`src/rtl/write_back_if.sv`:
```
// Write-back stage bus: instruction fields from MEM, memory read return,
// upstream stall and register-file write port.
interface write_back_if #(
    parameter int DATA_W = 32,
    parameter int ADDR_W = 5
);
    localparam int OFF_W = $clog2(DATA_W / 8);

    logic              in_valid;
    logic              in_reg_wr_en;
    logic [1:0]        in_wb_sel;
    logic [1:0]        in_ld_size;
    logic              in_ld_unsigned;
    logic [OFF_W-1:0]  in_byte_off;
    logic [DATA_W-1:0] in_alu_result;
    logic [DATA_W-1:0] in_link_addr;
    logic [ADDR_W-1:0] in_reg_wr_addr;
    logic              flush;
    logic              mem_rd_valid;
    logic [DATA_W-1:0] mem_rd_data;
    logic              stall_out;
    logic              wb_reg_wr_en;
    logic [ADDR_W-1:0] wb_reg_wr_addr;
    logic [DATA_W-1:0] wb_reg_wr_data;

    modport master (
        output in_valid, in_reg_wr_en, in_wb_sel, in_ld_size, in_ld_unsigned,
               in_byte_off, in_alu_result, in_link_addr, in_reg_wr_addr,
               flush, mem_rd_valid, mem_rd_data,
        input  stall_out, wb_reg_wr_en, wb_reg_wr_addr, wb_reg_wr_data
    );

    modport slave (
        input  in_valid, in_reg_wr_en, in_wb_sel, in_ld_size, in_ld_unsigned,
               in_byte_off, in_alu_result, in_link_addr, in_reg_wr_addr,
               flush, mem_rd_valid, mem_rd_data,
        output stall_out, wb_reg_wr_en, wb_reg_wr_addr, wb_reg_wr_data
    );
endinterface

```
`src/rtl/write_back_pipe.sv`:
```
// Write-back stage: selects ALU/LINK results directly, or waits for a load
// return, aligns and extends it, then issues one register-file write.
//
// state | meaning
// IDLE  | ready to capture an instruction; mem_rd_valid ignored
// WAIT  | load captured, holding upstream until mem_rd_valid
module write_back_pipe #(
    parameter int DATA_W = 32,
    parameter int ADDR_W = 5
) (
    input  logic        clk,
    input  logic        rst_n,
    write_back_if.slave bus
);
    localparam int OFF_W = $clog2(DATA_W / 8);

    typedef enum logic {IDLE = 1'b0, WAIT = 1'b1} state_t;

    state_t            state;
    state_t            state_nx;
    logic              capture;
    logic              is_load;
    logic              load_done;
    logic              in_wen;
    logic [1:0]        cap_size;
    logic              cap_uns;
    logic [OFF_W-1:0]  cap_off;
    logic              cap_wen;
    logic [ADDR_W-1:0] cap_addr;
    logic [OFF_W-1:0]  off_h;
    logic [OFF_W-1:0]  off_w;
    logic [DATA_W-1:0] ld_shift;
    logic [DATA_W-1:0] ld_mask;
    logic              ld_sign;
    logic [DATA_W-1:0] ld_data;

    assign capture   = (state == IDLE) && bus.in_valid && !bus.flush;
    assign is_load   = (bus.in_wb_sel == 2'b01);
    assign load_done = (state == WAIT) && bus.mem_rd_valid && !bus.flush;
    // Writes to register 0 are suppressed but the instruction still sequences.
    assign in_wen    = bus.in_reg_wr_en && (bus.in_reg_wr_addr != '0);
    // Misaligned low offset bits are simply dropped for half/word loads.
    assign off_h     = cap_off & ~OFF_W'(1);
    assign off_w     = cap_off & ~OFF_W'(3);

    // State register
    always_ff @(posedge clk) begin
        if (!rst_n) state <= IDLE;
        else        state <= state_nx;
    end

    // Next-state logic; flush always returns to IDLE
    always_comb begin
        state_nx = state;
        case (state)
            IDLE:    if (capture && is_load) state_nx = WAIT;
            WAIT:    if (bus.flush || bus.mem_rd_valid) state_nx = IDLE;
            default: state_nx = IDLE;
        endcase
    end

    // State-decoded outputs
    always_comb begin
        bus.stall_out = (state == WAIT);
    end

    // Load alignment and zero/sign extension from the captured load shape
    always_comb begin
        ld_shift = bus.mem_rd_data;
        ld_mask  = '1;
        ld_sign  = bus.mem_rd_data[DATA_W-1];
        case (cap_size)
            2'b00: begin
                ld_shift = bus.mem_rd_data >> {cap_off, 3'b000};
                ld_mask  = DATA_W'(8'hFF);
                ld_sign  = ld_shift[7];
            end
            2'b01: begin
                ld_shift = bus.mem_rd_data >> {off_h, 3'b000};
                ld_mask  = DATA_W'(16'hFFFF);
                ld_sign  = ld_shift[15];
            end
            2'b10: begin
                ld_shift = bus.mem_rd_data >> {off_w, 3'b000};
                ld_mask  = DATA_W'(32'hFFFF_FFFF);
                ld_sign  = ld_shift[31];
            end
            default: ;
        endcase
        ld_data = (ld_shift & ld_mask) | ((!cap_uns && ld_sign) ? ~ld_mask : '0);
    end

    // Capture registers and write port; address/data only move on a real write
    always_ff @(posedge clk) begin
        if (!rst_n) begin
            cap_size           <= '0;
            cap_uns            <= 1'b0;
            cap_off            <= '0;
            cap_wen            <= 1'b0;
            cap_addr           <= '0;
            bus.wb_reg_wr_en   <= 1'b0;
            bus.wb_reg_wr_addr <= '0;
            bus.wb_reg_wr_data <= '0;
        end else begin
            bus.wb_reg_wr_en <= 1'b0;
            if (capture) begin
                cap_size <= bus.in_ld_size;
                cap_uns  <= bus.in_ld_unsigned;
                cap_off  <= bus.in_byte_off;
                cap_wen  <= in_wen;
                cap_addr <= bus.in_reg_wr_addr;
                if (!is_load && in_wen) begin
                    bus.wb_reg_wr_en   <= 1'b1;
                    bus.wb_reg_wr_addr <= bus.in_reg_wr_addr;
                    bus.wb_reg_wr_data <= (bus.in_wb_sel == 2'b10) ?
                                          bus.in_link_addr : bus.in_alu_result;
                end
            end else if (load_done && cap_wen) begin
                bus.wb_reg_wr_en   <= 1'b1;
                bus.wb_reg_wr_addr <= cap_addr;
                bus.wb_reg_wr_data <= ld_data;
            end
        end
    end
endmodule

```
`src/flat_wrapper.sv`:
```
// flat-port wrapper written by rule: the top's interface ports become plain ports
module write_back_pipe_flat 
#(
    parameter int DATA_W = 32,
    parameter int ADDR_W = 5
)
  (clk, rst_n, bus_in_valid, bus_in_reg_wr_en, bus_in_wb_sel, bus_in_ld_size, bus_in_ld_unsigned, bus_in_byte_off, bus_in_alu_result, bus_in_link_addr, bus_in_reg_wr_addr, bus_flush, bus_mem_rd_valid, bus_mem_rd_data, bus_stall_out, bus_wb_reg_wr_en, bus_wb_reg_wr_addr, bus_wb_reg_wr_data);
  write_back_if #(.DATA_W(DATA_W), .ADDR_W(ADDR_W)) bus_i ();
  input  logic clk;
  input  logic rst_n;
  input wire logic [$bits(bus_i.in_valid)-1:0] bus_in_valid;
  input wire logic [$bits(bus_i.in_reg_wr_en)-1:0] bus_in_reg_wr_en;
  input wire logic [$bits(bus_i.in_wb_sel)-1:0] bus_in_wb_sel;
  input wire logic [$bits(bus_i.in_ld_size)-1:0] bus_in_ld_size;
  input wire logic [$bits(bus_i.in_ld_unsigned)-1:0] bus_in_ld_unsigned;
  input wire logic [$bits(bus_i.in_byte_off)-1:0] bus_in_byte_off;
  input wire logic [$bits(bus_i.in_alu_result)-1:0] bus_in_alu_result;
  input wire logic [$bits(bus_i.in_link_addr)-1:0] bus_in_link_addr;
  input wire logic [$bits(bus_i.in_reg_wr_addr)-1:0] bus_in_reg_wr_addr;
  input wire logic [$bits(bus_i.flush)-1:0] bus_flush;
  input wire logic [$bits(bus_i.mem_rd_valid)-1:0] bus_mem_rd_valid;
  input wire logic [$bits(bus_i.mem_rd_data)-1:0] bus_mem_rd_data;
  output wire logic [$bits(bus_i.stall_out)-1:0] bus_stall_out;
  output wire logic [$bits(bus_i.wb_reg_wr_en)-1:0] bus_wb_reg_wr_en;
  output wire logic [$bits(bus_i.wb_reg_wr_addr)-1:0] bus_wb_reg_wr_addr;
  output wire logic [$bits(bus_i.wb_reg_wr_data)-1:0] bus_wb_reg_wr_data;
  assign bus_i.in_valid = bus_in_valid;
  assign bus_i.in_reg_wr_en = bus_in_reg_wr_en;
  assign bus_i.in_wb_sel = bus_in_wb_sel;
  assign bus_i.in_ld_size = bus_in_ld_size;
  assign bus_i.in_ld_unsigned = bus_in_ld_unsigned;
  assign bus_i.in_byte_off = bus_in_byte_off;
  assign bus_i.in_alu_result = bus_in_alu_result;
  assign bus_i.in_link_addr = bus_in_link_addr;
  assign bus_i.in_reg_wr_addr = bus_in_reg_wr_addr;
  assign bus_i.flush = bus_flush;
  assign bus_i.mem_rd_valid = bus_mem_rd_valid;
  assign bus_i.mem_rd_data = bus_mem_rd_data;
  assign bus_stall_out = bus_i.stall_out;
  assign bus_wb_reg_wr_en = bus_i.wb_reg_wr_en;
  assign bus_wb_reg_wr_addr = bus_i.wb_reg_wr_addr;
  assign bus_wb_reg_wr_data = bus_i.wb_reg_wr_data;
  write_back_pipe #(.DATA_W(DATA_W), .ADDR_W(ADDR_W)) u_core (.clk(clk), .rst_n(rst_n), .bus(bus_i));
endmodule
```
`config.mk`:
```
export PLATFORM = asap7
export DESIGN_NAME = write_back_pipe_flat
export DESIGN_NICKNAME = d
export VERILOG_FILES = /design/src/rtl/write_back_if.sv /design/src/rtl/write_back_pipe.sv /design/src/flat_wrapper.sv
export SDC_FILE = /design/constraint.sdc
export NUM_CORES = 1
export LEC_CHECK = 0
export ABC_CLOCK_PERIOD_IN_PS = 880
export BUFFER_PORTS_ARGS = -buffer_cell BUFx2_ASAP7_75t_R
export CORE_MARGIN = 1.5
export CORE_UTILIZATION = 56
export CORNER = WC
export CTS_BUF_LIST = BUFx8_ASAP7_75t_R BUFx16f_ASAP7_75t_R
export DETAILED_ROUTE_END_ITERATION = 10
export GPL_TIMING_DRIVEN = 0
export PLACE_DENSITY = 0.85
export SYNTH_ARGS = -nofsm -noshare
export SYNTH_HDL_FRONTEND = slang
export SYNTH_SLANG_ARGS = --single-unit
```
`constraint.sdc`:
```
# times in ps, capacitances in fF
create_clock -name clk -period 880 [get_ports clk]
set_input_delay 264 -clock clk [delete_from_list [all_inputs] [get_ports clk]]
set_output_delay 264 -clock clk [all_outputs]
set_load 2 [all_outputs]
```
=== After elaboration in Yosys (flattened, before gate mapping) ===
Cells that the tools add are included.

* Add/subtract/negate cells: 0
* $mul: 0
* Divide/modulo/power cells: 0
* Magnitude comparators: 0
* Eq/ne operators: 4
* Shift-type cells: 2
* Multiplexer cells: 17
* Bitwise gates (word level): 4
* Reduce and logical (&&, ||, !) cells: 17

{| class="wikitable"
|+ Operators with widths
! cell !! count
|-
| two-way mux 32 bit || 5
|-
| one-hot mux 32 bit (2 select lines) || 2
|-
| right shift 32 x 5 -> 32 bit || 2
|-
| bitwise AND 32 bit || 1
|-
| inverter 32 bit || 1
|-
| OR 32 bit || 1
|-
| two-way mux 5 bit || 3
|-
| logical AND 1 bit || 9
|-
| two-way mux 1 bit || 5
|-
| nonzero test 5 bit || 1
|-
| equality test 2 x 1 -> 1 bit, second input constant || 2
|-
| one-hot mux 1 bit (2 select lines) || 2
|-
| logical NOT 1 bit || 3
|-
| equality test 2 bit, second input constant || 1
|-
| logical NOT 2 bit || 1
|-
| inequality test 2 bit, second input constant || 1
|-
| AND reduction 2 bit || 1
|-
| nonzero test 2 bit || 1
|-
| logical OR 1 bit || 1
|-
| inverter 1 bit || 1
|}

* Flip-flop bits (word level): 50
* Latch bits: 0
* RAM bits: 0
* ROM bits: 0
* Input bits: 114
* Memories: 0

=== Logic depth before layout (Yosys ltp) ===
Gate-level depths: netlist (run 1).

* Word-level depth: 7
* Gate-level depth with buffers: 8

=== Worst setup path before layout (run 1) ===
Ideal clock, no wire load.

* Kind: input to register
* Start point: in bus_in_reg_wr_addr[3]
* End point: reg u_core.bus.wb_reg_wr_data[6] (netlist name)
* Arrival time: 559.8 ps
* Required time: 852.4 ps
* Slack: 292.7 ps
* Cell stages on the path: 7
* Cell sequence: OR5x1 > NAND2x1 > OA31x2 > AND2x2 > BUFx2 > AO32x1 > BUFx2

* Cells in the longest elaborated chain, start to end: 5

{| class="wikitable"
|+ RTL lines
! element !! line !! source
|-
| start: declaration || flat_wrapper.sv:19 || <nowiki>input wire logic [$bits(bus_i.in_reg_wr_addr)-1:0] bus_in_reg_wr_addr;</nowiki>
|-
| nonzero test 5 bit || write_back_pipe.sv:41 || <nowiki>assign in_wen = bus.in_reg_wr_en && (bus.in_reg_wr_addr != '0);</nowiki>
|-
| logical AND 1 bit || write_back_pipe.sv:41 ||
|-
| logical AND 1 bit || write_back_pipe.sv:112 || <nowiki>if (!is_load && in_wen) begin</nowiki>
|-
| inequality test 2 bit (no line) || n/a ||
|-
| AND reduction 2 bit (no line) || n/a ||
|}

Every way passes these cells.
A chain may end at the register's enable or synchronous reset.

=== Worst setup path in the final report (run 1) ===
* Start point: in bus_in_reg_wr_addr[3]
* End point: reg u_core.bus.wb_reg_wr_data[8] (netlist name)

* Cells in the longest elaborated chain, start to end: 5

{| class="wikitable"
|+ RTL lines
! element !! line
|-
| nonzero test 5 bit || write_back_pipe.sv:41
|-
| logical AND 1 bit || write_back_pipe.sv:41
|-
| logical AND 1 bit || write_back_pipe.sv:112
|-
| inequality test 2 bit (no line) || n/a
|-
| AND reduction 2 bit (no line) || n/a
|}

Every way passes these cells.

==> impl_metrics.json, run 1 <==
{
  "syn_area_per_cell_sq_um": 0.118,
  "yosysSeqAreaShare_pct": 26.4,
  "fp.dieH_um": 12.9,
  "comb_power_share_pct": 33.6,
  "setup-violations-final": 0,
  "grtUsageTotal_pct": 10.9,
  "synthSimpleGateAreaFrac_pct": 19.2,
  "hold_path_class": "reg2reg",
  "cts_buffer_depth": 2,
  "hold_buffers": 0,
  "wl_per_cell_um": 2.20,
  "dp_hpwl_mm": 1.26,
  "cap_violations": 0,
  "path_class": "in2reg",
  "worst_slack_ps": 284,
  "clock_latency_ps": 73,
  "final_cell_mix": "BUFx2 (206), AO21x1 (71), AND3x1 (51), DFFHQNx1 (50), INVx1 (47)",
  "status": "complete, no violations",
  "min_from": "u_core.bus.wb_reg_wr_addr[4]",
  "setup_tns_ps": 0,
  "portBuffers": 152,
  "place.gp.congestion": 0.554,
  "crit_arrival_ps": 650,
  "endpoint_kind": "register",
  "synth_warnings": 1,
  "synth_fp_nets": 581,
  "power_frac_seq_pct": 39.8,
  "power.leakage_uw": 0.886,
  "row_count": 36,
  "via_per_inst": 7.05,
  "drt_pre_antenna_iters": 4,
  "place_area_sq_um": 68.3,
  "worst_pin_slew_ps": 93.5,
  "die_area_sq_um": 167,
  "area_growth_pct": 26.5,
  "postCtsSetupBuffers": 0,
  "cts-buffers-inserted": 5,
  "power_density_nw_per_um2": 2070,
  "die_x_um": 12.9,
  "hold_path_depth": 2,
  "m4_length_um": 230,
  "grt_overflow_total": 0,
  "finalCritPeriodShare_pct": 67.7,
  "initial_core_util_pct": 57.4,
  "hold_viol": 0,
  "peakVddDrop_mv": 1.04,
  "synth.distinct_cells": 25,
  "drt_iter0_drc": 127,
  "ctsRootBufferMaster": "BUFx8",
  "drive_above_1_share_pct": 54.4,
  "finalWirelength_mm": 1.54,
  "synth_compound_area_share_pct": 41.0,
  "slew_viol_final": 0,
  "drc": 0,
  "crit_path_max_fanout": 10,
  "diodes": 0,
  "p_int_uw": 99.9,
  "cts_tree": "done",
  "clkSinkCount": 50,
  "grt_max_degree": 19,
  "critPathLaunch": "bus_in_reg_wr_addr[3]",
  "syn_inst": 467,
  "synth_comb_area_leader": "compound AO/OA/AOI/OAI gates",
  "wl_m2_um": 517,
  "final_cell_area_sq_um": 69.8,
  "clockPowerShare_pct": 26.6,
  "min_period_ps": 596,
  "slew-limit-headroom_pct": 70.8,
  "power_uw": 144,
  "place_ws_ps": 217,
  "crit_path_start_kind": "input port",
  "timing.fmax_mhz": 1680,
  "ios": 153,
  "sw_frac_of_total_pct": 30.3,
  "fillCellCount": 539,
  "final_util_pct": 72.6,
  "fin_nets": 740,
  "synth_xor_area_share_pct": 0,
  "core_sq_um": 96.1,
  "grt_setup_unrepaired": "false",
  "h-tree-depth": 2,
  "skew_ps": 5.02,
  "mostFrequentLayoutCell": "BUFx2",
  "wl_m3_um": 700,
  "ys_ff_latch": 50,
  "ctsResizeCount": 0,
  "r2r.worst_path.cells": 8,
  "dr_total_vias": 4929,
  "worstPathRequired_ps": 934,
  "grt_pass1_vias": 4793,
  "ant_nets": 0,
  "grt_pass1_wl_mm": 2.35,
  "p_switching_uw": 43.7,
  "clk_pin_slew_ps": 30,
  "synthAdderAreaFrac_pct": 0,
  "netlist_area_sq_um": 55.1,
  "timing.rr.start": "u_core.cap_off[1]"
}
-- cells in the mapped netlist --
cell / n / area share (%)
AO21x1: 71 / 11
BUFx2: 54 / 7.1
AND3x1: 51 / 8.1
DFFHQNx1: 50 / 26
INVx1: 47 / 3.7
AND2x2: 28 / 4.4
OA21x2: 26 / 4.8
AO32x1: 18 / 3.8
OR3x1: 18 / 2.9
OA31x2: 17 / 6.7
AO22x1: 16 / 3.8
OA211x2: 14 / 3.0
BUFx3: 11 / 1.7
NAND2x1: 11 / 1.7
AO211x2: 8 / 3.4
AO31x2: 8 / 3.4
OR2x2: 8 / 1.3
BUFx6f: 2 / 0.53
INVx2: 2 / 0.21
OA22x2: 2 / 0.53
AND2x4: 1 / 0.26
AO221x1: 1 / 0.26
NOR2x1: 1 / 0.16
OR4x1: 1 / 0.19
OR5x1: 1 / 0.21
-- flip-flops by register name, summed over array words and instances, names as in the netlist --
register / count
u_core.bus.wb_reg_wr_data: 32
u_core.bus.wb_reg_wr_addr: 5
u_core.cap_addr: 5
u_core.cap_off: 2
u_core.cap_size: 2
u_core.bus.stall_out: 1
u_core.bus.wb_reg_wr_en: 1
u_core.cap_uns: 1
u_core.cap_wen: 1
-- final timing paths --
| check | slack (ps) | to |
|---|---|---|
| hold reg to reg | 104 | u_core.bus.wb_reg_wr_addr[4] |
| hold / removal | 104 | u_core.bus.wb_reg_wr_addr[4] |
| setup / recovery | 284 | u_core.bus.wb_reg_wr_data[8] |
| setup reg to reg | 405 | u_core.bus.wb_reg_wr_data[26] |
-- worst max-delay path: stages --
cell,delay (ps)
BUFx2,28
OR5x1,82
NAND2x1,25
OA31x2,54
AND2x2,52
BUFx2,62
AO32x1,52
BUFx3,26
-- metal layers --
layer,up-vias,global-route usage (%),share of wire (%)
M1,1960,-,-
M5,0,4.26,5.8
M2,2509,22.5,34
M6,0,0,0
M4,82,5.41,15
M3,378,21.3,46
M7,-,0,0
-- cells by family after synthesis --
family / count (synthesis)
buffers and inverters: 116
AND/OR/NAND/NOR: 120
flip-flops: 50
AO/OA/AOI/OAI: 181
-- power by group through the flow --
stage | clock, uW | sequential [uW] | combinational (uW)
finish | 38.4 | 57.5 | 48.6
global route | 40.1 | 57.7 | 50.5
CTS | 38.5 | 57.6 | 48.4
detailed placement | 0 | 59.5 | 48.1
global placement | 0 | 59.5 | 47.6
floorplan | 0 | 59.4 | 34.4
-- through the flow --
step | instances | hold WS [ps]
finish | 699 | 104
global route | 699 | 109
CTS | 699 | 104
detailed placement | 691 | 103
global placement | 691 | 101
floorplan | 467 | 111
-- layout make-up --
type / count / area (sq um) / area share, %
clock buffer: 5 / 0.875 / 1.25
inverter: 49 / 2.17 / 3.11
timing repair buffer: 152 / 11.1 / 15.9
clock inverter: 3 / 0.569 / 0.815
multi-input combinational: 301 / 33.2 / 47.6
sequential: 50 / 14.6 / 20.9
buffer: 67 / 5.19 / 7.44
tap: 72 / 2.10 / 3.01
(Power assumes the default switching activity.)
==> inputs of run 2 (changes only) <==
- ABC_CLOCK_PERIOD_IN_PS: 880 -> 503
- CORE_UTILIZATION: 56 -> 47
- PLACE_DENSITY: 0.85 -> 0.76
- clock period: 880 -> 503 ps (I/O delays scaled with it)
==> run 2 against run 1 <==
  * Cell count up 0.86%
  * Cell area grew 0.50%
  * Total power up 79%
  * Core utilization down 11 points
  * Critical path depth unchanged
  * Sequential share of layout area down 0.10 points
  * Critical endpoint is now u_core.bus.wb_reg_wr_data[9]
  * Largest power group unchanged
==> impl_metrics.json, run 2 (synthesized netlist as in run 1, its figures left out) <==
{
  "grtUsageTotal_pct": 9.50,
  "timing.fmax_mhz": 2110,
  "fin_cells": 705,
  "clock_latency_ps": 71,
  "cts_buffer_depth": 2,
  "diodes": 0,
  "worstPathRequired_ps": 556,
  "core_sq_um": 114,
  "via_per_inst": 7.11,
  "cap_violations": 0,
  "finalWirelength_mm": 1.55,
  "place_ws_ps": -49.4,
  "min_period_ps": 473,
  "fp.dieH_um": 13.8,
  "mostFrequentLayoutCell": "BUFx2",
  "worst_pin_slew_ps": 92.6,
  "setup-violations-final": 0,
  "ios": 153,
  "h-tree-depth": 2,
  "postCtsSetupBuffers": 0,
  "area_growth_pct": 27.2,
  "cpMostUsedCell": "BUFx2",
  "drt_iter0_drc": 60,
  "final_cell_mix": "BUFx2 (206), AO21x1 (71), AND3x1 (51), DFFHQNx1 (50), INVx1 (47)",
  "dp_hpwl_mm": 1.29,
  "finalCritPeriodShare_pct": 94.0,
  "portBuffers": 152,
  "cts-buffers-inserted": 5,
  "dr_total_vias": 5011,
  "endpoint_kind": "register",
  "fillCellCount": 663,
  "worstPathCellList": "BUFx2, OR5x1, NAND2x1, OA31x2, AND2x2, BUFx2, AO32x1, BUFx3",
  "cts_tree": "done",
  "cp_slowest_cell": "OR5x1",
  "ant_nets": 0,
  "power.leakage_uw": 0.890,
  "clkSinkCount": 50,
  "hold_path_class": "reg2reg",
  "place.gp.congestion": 0.567,
  "ctsResizeCount": 0,
  "skew_ps": 3.59,
  "ctsRootBufferMaster": "BUFx8",
  "crit_arrival_ps": 526,
  "final_util_pct": 61.6,
  "die_area_sq_um": 191,
  "drc": 0,
  "peakVddDrop_mv": 2.35,
  "slew-limit-headroom_pct": 71.1,
  "grt_setup_unrepaired": "false",
  "top_register": "u_core.bus.wb_reg_wr_data",
  "setup_tns_ps": 0,
  "grt_overflow_total": 0,
  "die_x_um": 13.8,
  "slew_viol_final": 0,
  "hold_buffers": 0,
  "crit_path_max_fanout": 10,
  "row_count": 39,
  "clk_pin_slew_ps": 28,
  "wl_per_cell_um": 2.20,
  "drive_above_1_share_pct": 54.4,
  "hold_viol": 0,
  "initial_core_util_pct": 48.5,
  "status": "complete, no violations",
  "path_class": "in2reg",
  "placedCellCount": 697,
  "crit_path_start_kind": "input port",
  "grt_pass1_vias": 4740,
  "grt_pass1_wl_mm": 2.35,
  "worst_slack_ps": 30.0,
  "grt_max_degree": 18,
  "fin_nets": 740,
  "reg_top3": "u_core.bus.wb_reg_wr_data: 32 flops, u_core.bus.wb_reg_wr_addr: 5 flops, u_core.cap_addr: 5 flops",
  "power_density_nw_per_um2": 3690,
  "slowest_delay_ps": 82,
  "largest_register_ffs": 32,
  "drt_pre_antenna_iters": 4
}
[run 2: changes by cell type in the layout (fill, tap and decap cells not counted), sizes merged]
cell and delta:
BUF +1, INV -1
[run 2: area by class of cell]
cell class | instances | area, sq um | share of cell area (%)
plain buffers | 67 | 5.19 | 7.40
clock buffers | 6 | 1.20 | 1.71
clock inverters | 2 | 0.423 | 0.603
inverters | 49 | 2.17 | 3.10
multi-input cells | 301 | 33.2 | 47.3
flip-flops and latches | 50 | 14.6 | 20.8
well taps | 78 | 2.27 | 3.24
repair buffers | 152 | 11.1 | 15.8
[run 2: stage by stage]
step	power [uW]	instance area [sq um]	hold slack [ps]
CTS	259	70.1	105
detailed placement	188	68.5	101
finish	259	70.1	104
global route	265	70.1	109
global placement	187	68.5	101
floorplan	164	55.1	111
[run 2: where the power goes]
group          leakage [uW]  internal (uW)  switching [uW]
Sequential            0.131           98.6            1.87
Clock                0.0270           39.3            34.5
Combinational         0.732           45.7            37.9
[run 2: worst paths after layout]
check	from	to	slack [ps]	cells past startpoint
worst max-delay path	bus_in_reg_wr_addr[3]	u_core.bus.wb_reg_wr_data[9]	30	8
worst min-delay path	u_core.bus.wb_reg_wr_addr[4]	u_core.bus.wb_reg_wr_addr[4]	104	2
worst max register to register	u_core.cap_off[1]	u_core.bus.wb_reg_wr_data[25]	34	8
worst min register to register	u_core.bus.wb_reg_wr_addr[4]	u_core.bus.wb_reg_wr_addr[4]	104	2
[run 2: layer usage]
metal | routed length, um | vias to the layer above | GRT usage (%) | part of all wire (%)
M5 | 79 | 2 | 3.19 | 5.1
M3 | 689 | 411 | 18.0 | 44
M1 | - | 1960 | - | -
M2 | 550 | 2556 | 19.9 | 35
M4 | 234 | 82 | 5.57 | 15
M7 | 0 | - | 0 | 0
M6 | 0 | 0 | 0 | 0
[run 2: critical path: cells and delay by family]
family          cells  cell delay (ps)
compound gates      2              102
buf+inv             3              112
simple gates        3              158
==> inputs of run 3 (changes only) <==
- CORE_ASPECT_RATIO: default -> 0.6
==> run 3 against run 2 <==
  * Wire length increased by 9.2%
  * Flip-flop and latch count did not move
  * Core utilization is essentially flat
  * Global-route usage increased by 1.0 points
  * Sequential power about the same
  * Combinational power up 2%
  * Cell count down 2.6%
  * Critical endpoint is now u_core.bus.wb_reg_wr_data[24]
==> impl_metrics.json, run 3 (synthesized netlist as in run 1, its figures left out) <==
{
  "initial_core_util_pct": 48.9,
  "place_ws_ps": -39.3,
  "cts_tree": "done",
  "placedCellCount": 679,
  "area_growth_pct": 26.2,
  "fin_cells": 687,
  "hold_buffers": 0,
  "core_sq_um": 113,
  "peakVddDrop_mv": 1.59,
  "cap_violations": 0,
  "wl_m2_um": 663,
  "fin_nets": 740,
  "dp_hpwl_mm": 1.40,
  "timing.fmax_mhz": 2040,
  "slew-limit-headroom_pct": 68.8,
  "grt_pass1_vias": 4731,
  "postCtsSetupBuffers": 0,
  "final_util_pct": 61.7,
  "timing.rr.start": "u_core.cap_off[1]",
  "hold_path_class": "reg2reg",
  "m4_length_um": 291,
  "clkSinkCount": 50,
  "hold_path_depth": 2,
  "power.leakage_uw": 0.890,
  "critPathLaunch": "u_core.cap_off[1]",
  "die_x_um": 17.0,
  "drt_iter0_drc": 100,
  "top_register": "u_core.bus.wb_reg_wr_data",
  "grt_pass1_wl_mm": 2.50,
  "cts-buffers-inserted": 5,
  "power_density_nw_per_um2": 3750,
  "clk_pin_slew_ps": 28,
  "ios": 153,
  "hold_viol": 0,
  "fillCellCount": 636,
  "largest_register_ffs": 32,
  "slew_viol_final": 0,
  "worstPathRequired_ps": 556,
  "grt_setup_unrepaired": "false",
  "die_area_sq_um": 193,
  "dr_total_vias": 5125,
  "crit_path_max_fanout": 10,
  "min_period_ps": 489,
  "worst_slack_ps": 13.8,
  "grtUsageTotal_pct": 10.5,
  "power_uw": 261,
  "clock_latency_ps": 72,
  "via_per_inst": 7.46,
  "finalWirelength_mm": 1.70,
  "setup_tns_ps": 0,
  "mostFrequentLayoutCell": "BUFx2",
  "r2r_slack_ps": 14,
  "place.gp.congestion": 0.608,
  "portBuffers": 152,
  "drt_pre_antenna_iters": 4,
  "grt_max_degree": 18,
  "path_class": "reg2reg",
  "worst_pin_slew_ps": 99.8,
  "ant_nets": 0,
  "finalCritPeriodShare_pct": 97.3,
  "crit_arrival_ps": 543,
  "row_count": 30,
  "status": "complete, no violations",
  "reg_top3": "u_core.bus.wb_reg_wr_data: 32 flops, u_core.bus.wb_reg_wr_addr: 5 flops, u_core.cap_addr: 5 flops",
  "crit_path_start_kind": "register",
  "endpoint_kind": "register",
  "final_cell_mix": "BUFx2 (206), AO21x1 (71), AND3x1 (51), DFFHQNx1 (50), INVx1 (47)",
  "wl_m3_um": 636,
  "skew_ps": 4.25,
  "drive_above_1_share_pct": 54.4,
  "wl_per_cell_um": 2.47,
  "drc": 0,
  "ctsRootBufferMaster": "BUFx8",
  "r2r.worst_path.cells": 8,
  "diodes": 0,
  "ctsResizeCount": 0,
  "grt_overflow_total": 0,
  "setup-violations-final": 0,
  "cts_buffer_depth": 2,
  "min_from": "u_core.bus.wb_reg_wr_addr[4]",
  "h-tree-depth": 2,
  "fp.dieH_um": 11.4
}
## run 3: path summary, 6_finish.rpt
| check | end |
|---|---|
| worst max-delay path | u_core.bus.wb_reg_wr_data[24] |
| worst min-delay path | u_core.bus.wb_reg_wr_addr[4] |
| worst max register to register | u_core.bus.wb_reg_wr_data[24] |
| worst min register to register | u_core.bus.wb_reg_wr_addr[4] |
## run 3: worst max-delay path, cell delays in order, from the launching register on
cell and delay [ps]:
DFFHQNx1 117, INVx2 53, AO21x1 43, AO22x1 37
BUFx3 46, OA21x2 43, BUFx3 39, BUFx6f 42
OA31x2 46
## run 3: final cells by class
class / instances / area (sq um) / area share, %
Clock inverter: 2 / 0.423 / 0.608
Tap cell: 60 / 1.75 / 2.51
Inverter: 49 / 2.17 / 3.12
Buffer: 67 / 5.19 / 7.46
Clock buffer: 6 / 1.20 / 1.72
Sequential cell: 50 / 14.6 / 21.0
Multi-Input combinational cell: 301 / 33.2 / 47.7
Timing Repair Buffer: 152 / 11.1 / 15.9
## run 3: per-stage QoR
| stage | instance area [sq um] | hold slack (ps) |
|---|---|---|
| finish | 69.6 | 110 |
| global route | 69.6 | 113 |
| CTS | 69.6 | 109 |
| detailed placement | 68.0 | 109 |
| global placement | 68.0 | 107 |
| floorplan | 55.1 | 111 |
## run 3: per-layer routing
layer / track usage, % / up-vias / part of all wire, %
M1: - / 1960 / -
M2: 25.7 / 2598 / 39
M3: 16.9 / 473 / 37
M4: 5.43 / 94 / 17
M5: 3.95 / 0 / 6.2
M6: 0 / 0 / 0
M7: 0 / - / 0
## run 3: report_power, final
| part | internal (uW) | switching [uW] | total [uW] |
|---|---|---|---|
| Clock | 39.3 | 34.8 | 74.1 |
| Sequential | 98.6 | 1.91 | 101 |
| Combinational | 45.7 | 39.7 | 86.1 |
